`src/rtl/reg_file_rename_pkg.sv`:
```
// Shared constants for the architectural register file and its rename tags.
// Mirrors the ROB/register widths used across the Tomasulo core.
package reg_file_rename_pkg;

   localparam int unsigned ROB_WIDTH_BIT = 4;
   localparam int unsigned REG_NUM_BIT   = 5;
   localparam int unsigned REG_NUM       = 1 << REG_NUM_BIT;
   localparam int unsigned DATA_WIDTH    = 32;

   typedef logic [DATA_WIDTH-1:0] data_t;

endpackage

```
`src/rtl/reg_file_rename_read_port.sv`:
```
// One combinational operand lookup: value/busy/tag for a register index,
// with a same-cycle bypass of a retiring result that matches the current tag.
module reg_read_port
   import reg_file_rename_pkg::*;
#(
   parameter int unsigned ROB_WIDTH_BIT = reg_file_rename_pkg::ROB_WIDTH_BIT,
   parameter int unsigned REG_NUM_BIT   = reg_file_rename_pkg::REG_NUM_BIT,
   parameter int unsigned NUM           = 1 << REG_NUM_BIT
) (
   input  logic [REG_NUM_BIT-1:0]   id,
   input  data_t                    regs [NUM],
   input  logic [NUM-1:0]           busy_vec,
   input  logic [ROB_WIDTH_BIT-1:0] tags [NUM],
   input  logic                     commit_valid,
   input  logic [REG_NUM_BIT-1:0]   commit_reg_id,
   input  data_t                    commit_val,
   input  logic [ROB_WIDTH_BIT-1:0] commit_rob_id,
   output data_t                    val,
   output logic                     busy,
   output logic [ROB_WIDTH_BIT-1:0] rob_id
);

   always_comb begin
      val    = '0;
      busy   = 1'b0;
      rob_id = '0;
      if (id != '0) begin
         val    = regs[id];
         busy   = busy_vec[id];
         rob_id = tags[id];
         // Only the producer the register is still waiting on may bypass.
         if (commit_valid && commit_reg_id == id && busy_vec[id] &&
             tags[id] == commit_rob_id) begin
            val  = commit_val;
            busy = 1'b0;
         end
      end
   end

endmodule

```
`src/rtl/reg_file_rename.sv`:
```
// Architectural register file with per-register rename tags, updated by the
// ROB commit and rename streams and read by the Decoder through two ports.
module reg_file_rename
   import reg_file_rename_pkg::*;
#(
   parameter int unsigned ROB_WIDTH_BIT = reg_file_rename_pkg::ROB_WIDTH_BIT,
   parameter int unsigned REG_NUM_BIT   = reg_file_rename_pkg::REG_NUM_BIT
) (
   input  logic                     clk_in,
   input  logic                     rst_in,
   input  logic                     rdy_in,
   input  logic                     clear,
   input  logic                     commit_valid,
   input  logic [REG_NUM_BIT-1:0]   commit_reg_id,
   input  logic [31:0]              commit_val,
   input  logic [ROB_WIDTH_BIT-1:0] commit_rob_id,
   input  logic                     rename_valid,
   input  logic [REG_NUM_BIT-1:0]   rename_reg_id,
   input  logic [ROB_WIDTH_BIT-1:0] rename_rob_id,
   input  logic [REG_NUM_BIT-1:0]   rs1_id,
   output logic [31:0]              rs1_val,
   output logic                     rs1_busy,
   output logic [ROB_WIDTH_BIT-1:0] rs1_rob_id,
   input  logic [REG_NUM_BIT-1:0]   rs2_id,
   output logic [31:0]              rs2_val,
   output logic                     rs2_busy,
   output logic [ROB_WIDTH_BIT-1:0] rs2_rob_id
);

   localparam int unsigned NUM = 1 << REG_NUM_BIT;

   data_t                    regs [NUM];
   logic [NUM-1:0]           busy;
   logic [ROB_WIDTH_BIT-1:0] tags [NUM];

   // Later non-blocking writes take priority: clear/rename override the
   // commit's busy release for the same register.
   always_ff @(posedge clk_in or negedge rst_in) begin
      if (!rst_in) begin
         busy <= '0;
         for (int unsigned i = 0; i < NUM; i++) begin
            regs[i] <= '0;
            tags[i] <= '0;
         end
      end else if (rdy_in) begin
         if (commit_valid && commit_reg_id != '0) begin
            regs[commit_reg_id] <= commit_val;
            if (busy[commit_reg_id] && tags[commit_reg_id] == commit_rob_id)
               busy[commit_reg_id] <= 1'b0;
         end
         if (clear) begin
            busy <= '0;
            for (int unsigned i = 0; i < NUM; i++)
               tags[i] <= '0;
         end else if (rename_valid && rename_reg_id != '0) begin
            busy[rename_reg_id] <= 1'b1;
            tags[rename_reg_id] <= rename_rob_id;
         end
      end
   end

   reg_read_port #(
      .ROB_WIDTH_BIT (ROB_WIDTH_BIT),
      .REG_NUM_BIT   (REG_NUM_BIT),
      .NUM           (NUM)
   ) u_rs1 (
      .id            (rs1_id),
      .regs          (regs),
      .busy_vec      (busy),
      .tags          (tags),
      .commit_valid  (commit_valid),
      .commit_reg_id (commit_reg_id),
      .commit_val    (commit_val),
      .commit_rob_id (commit_rob_id),
      .val           (rs1_val),
      .busy          (rs1_busy),
      .rob_id        (rs1_rob_id)
   );

   reg_read_port #(
      .ROB_WIDTH_BIT (ROB_WIDTH_BIT),
      .REG_NUM_BIT   (REG_NUM_BIT),
      .NUM           (NUM)
   ) u_rs2 (
      .id            (rs2_id),
      .regs          (regs),
      .busy_vec      (busy),
      .tags          (tags),
      .commit_valid  (commit_valid),
      .commit_reg_id (commit_reg_id),
      .commit_val    (commit_val),
      .commit_rob_id (commit_rob_id),
      .val           (rs2_val),
      .busy          (rs2_busy),
      .rob_id        (rs2_rob_id)
   );

endmodule

```
`config.mk`:
```
export PLATFORM = ihp-sg13g2
export DESIGN_NAME = reg_file_rename
export DESIGN_NICKNAME = d
export VERILOG_FILES = /design/src/rtl/reg_file_rename_pkg.sv /design/src/rtl/reg_file_rename_read_port.sv /design/src/rtl/reg_file_rename.sv
export SDC_FILE = /design/constraint.sdc
export NUM_CORES = 2
export LEC_CHECK = 0
export ABC_AREA = 1
export BUFFER_PORTS_ARGS = -buffer_cell sg13g2_buf_4
export CORE_MARGIN = 25
export CORE_UTILIZATION = 30
export CTS_CLUSTER_DIAMETER = 60
export DETAILED_ROUTE_END_ITERATION = 8
export PLACE_DENSITY = 0.51
export SETUP_SLACK_MARGIN = 0.2
export SYNTH_ARGS = -nofsm -noshare
export SYNTH_HDL_FRONTEND = slang
export SYNTH_SLANG_ARGS = --single-unit
```
`constraint.sdc`:
```
create_clock -name clk_in -period 2.36 [get_ports clk_in]
set_clock_uncertainty 0.15 [all_clocks]
set_input_delay 0 -clock clk_in [delete_from_list [all_inputs] [get_ports clk_in]]
set_output_delay 0 -clock clk_in [all_outputs]
set_load 0.01 [all_outputs]
```
# Word level (Yosys, flattened, before mapping)
# Index checks and enable logic that the tools add are counted.
# totals
reg_bits	1184
input_bits	66
output_inout_bits	74
elab_cells	157
# op_classes
n_lt_le_gt_ge	12
n_eq_ne	5
mux	48
bitwise_logic	7
reduce_logical	20
# op_table
cell	count
1024-bit bitwise mux	1
32-bit 2-to-1 mux	14
32-bit binary-select mux with 5-bit select	2
128-bit 2-to-1 mux	2
32-bit demux with 5-bit select	1
128-bit bitwise mux	1
4-bit binary-select mux with 5-bit select	3
4-bit 2-to-1 mux	9
32-bit AND	1
32-bit NOT	1
32-bit OR	1
6-bit >= comparator, second input constant	4
5-bit by 6-bit less-than comparator with 1-bit output, second input constant	4
5-bit NOT with 6-bit output	4
4-bit demux with 5-bit select	1
5-bit nonzero test	4
1-bit binary-select mux with 5-bit select	3
1-bit logical AND	13
4-bit equality test	3
6-bit by 1-bit less-than comparator with 1-bit output, second input constant	2
1-bit demux with 5-bit select	2
5-bit equality test	2
5-bit by 1-bit >= comparator with 1-bit output, second input constant	2
1-bit 2-to-1 mux	9
2 further kinds	3

# Longest topological paths before layout
# depth
word_depth	12
depth_mapped	23
ltp_nobuf	17

# By module
# A second synthesis with hierarchy kept.
# unflattened
cells_unflattened	10172
area_unflattened_um2	136523.9
# by_module_without_submodules
module	n_inst	cells_each	area_per_inst_um2	seq_area_each_um2
reg_file_rename	1	4684	86649.7	56435.1
reg_read_port	2	2744	24937.1	0.0

# Worst setup path before layout
# Ideal clock, no wire load.
# synth_path
path_type	input-to-reg
startpoint	input commit_reg_id[0]
endpoint	register busy[25]
setup_time_ps	118
t_arrival_ps	1324
setup_slack_ps	768
stages	21
n_path_buf	6
path_cell_list	buf_8 inv_8 nor2_2 buf_4 buf_4 a21oi_2 nand2_1 nand2_1 nand2_1 nor2_2 nand3_1 nand2_1 nor2b_1 buf_4 nand2_2 buf_8 buf_8 o21ai_1 nand2_2 nand2_2 nand2_2
# synth_via
elab_chain_cells	12
# synth_lines
element	line	rtl
start: declaration	reg_file_rename.sv:14	input logic [REG_NUM_BIT-1:0] commit_reg_id,
5-bit by 6-bit less-than comparator with 1-bit output (not written as such) (tied with other cells)	reg_file_rename.sv:49	busy[commit_reg_id] <= 1'b0;
1-bit logical AND (not written as such) or 4-bit binary-select mux with 5-bit select (tied branches)	reg_file_rename.sv:49, reg_file_rename.sv:48	
1-bit 2-to-1 mux (not written as such) or 4-bit 2-to-1 mux (tied branches)	reg_file_rename.sv:49, reg_file_rename.sv:48	
1-bit demux with 5-bit select or 4-bit 2-to-1 mux (tied branches)	reg_file_rename.sv:49, reg_file_rename.sv:48	
32-bit NOT (no line) or 4-bit equality test (tied branches)	-	
32-bit AND (no line) or 1-bit logical AND (tied branches)	-	
32-bit 2-to-1 mux	reg_file_rename.sv:48	if (busy[commit_reg_id] && tags[commit_reg_id] == commit_rob_id)
32-bit 2-to-1 mux (*)	reg_file_rename.sv:46	if (commit_valid && commit_reg_id != '0) begin
32-bit 2-to-1 mux (*)	reg_file_rename.sv:45	end else if (rdy_in) begin
32-bit OR (no line)	-	
32-bit 2-to-1 mux (*)	reg_file_rename.sv:55	end else if (rename_valid && rename_reg_id != '0) begin
32-bit 2-to-1 mux (*)	reg_file_rename.sv:51	if (clear) begin
end signal: indexed assignment	reg_file_rename.sv:49	
end signal: assignment	reg_file_rename.sv:52	busy <= '0;
end signal: indexed assignment	reg_file_rename.sv:56	busy[rename_reg_id] <= 1'b1;
end: declaration	reg_file_rename.sv:33	logic [NUM-1:0] busy;
# Mark *: on every way between the ends. The rest lies on a longest branch, timed or not. The select of a mux whose other input is x is not followed.
# A chain may end at the register's enable or synchronous reset.

# Final worst setup path
# layout_path
startpoint	register tags[11] in the netlist's numbering
endpoint	register tags[11] in the netlist's numbering
# layout_via
elab_chain_cells	3
# layout_lines
element	line	rtl
start: declaration	reg_file_rename.sv:34	logic [ROB_WIDTH_BIT-1:0] tags [NUM];
start signal: indexed assignment	reg_file_rename.sv:57	tags[rename_reg_id] <= rename_rob_id;
128-bit bitwise mux	reg_file_rename.sv:57	
128-bit 2-to-1 mux	reg_file_rename.sv:55	
128-bit 2-to-1 mux	reg_file_rename.sv:51	
# Every way passes these cells. The select of a mux whose other input is x is not followed.

==> results.sh <==
export IMPL_synth_yosys_seq_area_share_pct=45.1
export IMPL_max_cap_violations=0
export IMPL_grt_start_max_net_pins=17
export IMPL_die_area_mm2=0.485
export IMPL_leakagePower_nw=17500
export IMPL_ys_ff_latch=1152
export IMPL_num_io_pins=140
export IMPL_cts_made_buffers=224
export IMPL_finalCoreUtilization_pct=36.0
export IMPL_path_class="reg -> reg"
export IMPL_clkTransAtPathRegs_ns=0.03
export IMPL_wirelength_um=437000
export IMPL_combPwrFrac_pct=10.4
export IMPL_fmax_mhz=328
export IMPL_die_w_um=696
export IMPL_cts_sink_count=1152
export IMPL_cp_start_kind="flop"
export IMPL_slew_violations=0
export IMPL_switchingPower_w=0.0124
export IMPL_drv_fanout=1
export IMPL_tightest_slew_ns=0.625
export IMPL_drtAntennaViolNets=0
export IMPL_htreeDepth=5
export IMPL_timing_hold_ws_ns=0.124
export IMPL_max_vdd_ir_drop_mv=23.2
export IMPL_io_buffers=139
export IMPL_synth_cell_types=34
export IMPL_layout_common_cells="o21ai_1, nand2_1, buf_1"
export IMPL_hpwl_um=337000
export IMPL_synth_cells=9050
export IMPL_yosys_top_cells_area="dfrbpq_1, o21ai_1, nand2_1"
export IMPL_cts_root_buffer="buf_16"
export IMPL_drive_gt1_share_pct=12.0
export IMPL_first_global_vias=70883
export IMPL_n_tap_cell=0
export IMPL_violations="fanout limit, setup timing"
export IMPL_initial_core_util_pct=30.2
export IMPL_drc=0
export IMPL_place_congestion=0.562
export IMPL_postLayoutCellArea_mm2=0.149
export IMPL_placed_area_mm2=0.133
export IMPL_flow_area_growth_from_synthesis_pct=19.2
export IMPL_swShare_pct=20.7
export IMPL_nNetsFinal=10415
export IMPL_finalWorstSetupSlack_ns=-0.688
export IMPL_post_drt_wl_per_cell_um=41.8
export IMPL_p_clk_share_pct=38.9
export IMPL_crit_fanout=2
export IMPL_rrSetupSlack_ns=-0.69
export IMPL_worst_setup_path_end_kind="flop"
export IMPL_hold_viol_final=0
export IMPL_cts_tree="built"
export IMPL_die_y_um=696
export IMPL_grt_total_usage_pct=11.2
export IMPL_grt_overflow=0
export IMPL_crit_slowest_cell="dfrbpq_2"
export IMPL_yosysTopAreaCellShare_pct=45.1
export IMPL_synth_net_count=9116
export IMPL_cts_path_max_buffers=4
export IMPL_synth_warnings=1
export IMPL_cpMostUsedCell="buf_1"
export IMPL_slew_headroom_pct=75.1
export IMPL_synth_area_mm2=0.125
export IMPL_fin_crit_sh_pct=129
export IMPL_internal_power_w=0.0477
export IMPL_fillCellCount=26861
export IMPL_vias_per_cell=7.07
export IMPL_setup_viol=67
export IMPL_rsz0062_at_grt="true"
export IMPL_drt_pass1_iter_count=5
export IMPL_tns_ns=-12.21
export IMPL_drt_iter0_drc=5917
export IMPL_finalNonFillerCells=10456
export IMPL_min_period_ns=3.05
export IMPL_outcome="complete, but fails checks"
export IMPL_fp_coreArea_mm2=0.415
export IMPL_vias=73878
export IMPL_yosysTopAreaCell="dfrbpq_1"
export IMPL_grt_pass1_wl_um=609000
export IMPL_place_inst=9960
export IMPL_seqPwrFrac_pct=50.7
export IMPL_hold_class="in -> reg"
export IMPL_cp_data_arrival_time_ns=3.22
export IMPL_antenna_found_initial=4
export IMPL_clkLatencyLatePin_ns=0.46
export IMPL_final_common_cell="o21ai_1"
export IMPL_cp_required_ns=2.54
export IMPL_p_per_area_mw_per_mm2=402
export IMPL_ys_flop_type="dfrbpq_1"
export IMPL_critical_path_max_stage_delay_ns=0.20
export IMPL_fp_row_count=170
export IMPL_syn_mean_instance_area_um2=13.8
==> cells by family after synthesis <==
kind of cell	synth area share, %
compound gates	23.5
xor+xnor	0.0927
flops	45.1
buf+inv	9.67
mux	0.927
simple gates	20.8
==> Yosys cell counts, drive strengths merged (16+ instances only) <==
library cell / n
nor3: 79
nor2: 461
o21ai: 1845
a22oi: 234
nand3: 621
nand2: 1661
nand3b: 60
inv: 556
mux2: 64
a21oi: 929
nand4: 18
dfrbpq: 1152
nand2b: 257
a221oi: 100
nor2b: 38
buf: 940
a21o: 16
==> final cells by class <==
cell class	count	area, µm²	area share [%]
sequential	1152	56500	37.8
inverter	556	3140	2.11
timing repair buffer	2014	20200	13.5
multi-input combinational	6401	57500	38.5
clock inverter	67	484	0.324
antenna	2	10.9	0.00729
clock buffer	264	11600	7.80
==> critical path: cells and delay by family, from the launching register on <==
family          cells  cell delay [ns]
buf+inv            37             2.49
flops               1             0.20
compound gates      1             0.07
==> routing by layer <==
layer	wire [µm]	track usage, %	vias to the layer above
Metal1	-	-	34290
Metal2	192000	24.2	35783
Metal3	214000	20.0	3642
Metal4	28000	0.565	163
Metal5	2830	0.194	-
==> sequential cells by signal (all words and copies together), names as in the netlist <==
register and flops:
regs 992, tags 128, busy 32
==> power by group through the flow <==
stage	registers [W]	clock network [W]	logic [W]
finish	0.0305	0.0234	0.00623
global route	0.0306	0.0241	0.00680
global placement	0.0306	0	0.00570
CTS	0.0304	0.0233	0.00608
detailed placement	0.0306	0	0.00578
floorplan	0.0302	0	0.00355
==> worst paths after layout <==
path | from | endpoint | cells past startpoint
max | tags[11] | tags[11] | 38
min | commit_val[9] | regs[521] | 4
min reg2reg | regs[581] | regs[581] | 2
min in group asynchronous | rst_in | regs[859] | 3
max reg2reg | tags[11] | tags[11] | 38
max in group asynchronous | rst_in | regs[122] | 6
==> per-stage QoR <==
step	worst slack, ns	total power (W)
5_1_grt	-0.812	0.0615
2_1_floorplan	0.768	0.0338
4_1_cts	-0.299	0.0598
3_3_place_gp	-0.249	0.0363
3_5_place_dp	-0.212	0.0364
6_report	-0.688	0.0601
==> timing repair <==
action / in CTS / in global routing
hold buffers: 76 / 4
endpoints found under the hold margin: 836 / 11
setup buffers: 67 / 16
endpoints found under the setup margin: 66 / 121
pin swaps: 63 / 34
resized for setup: 250 / 71
No activity file was read; power rests on OpenSTA's default activity.
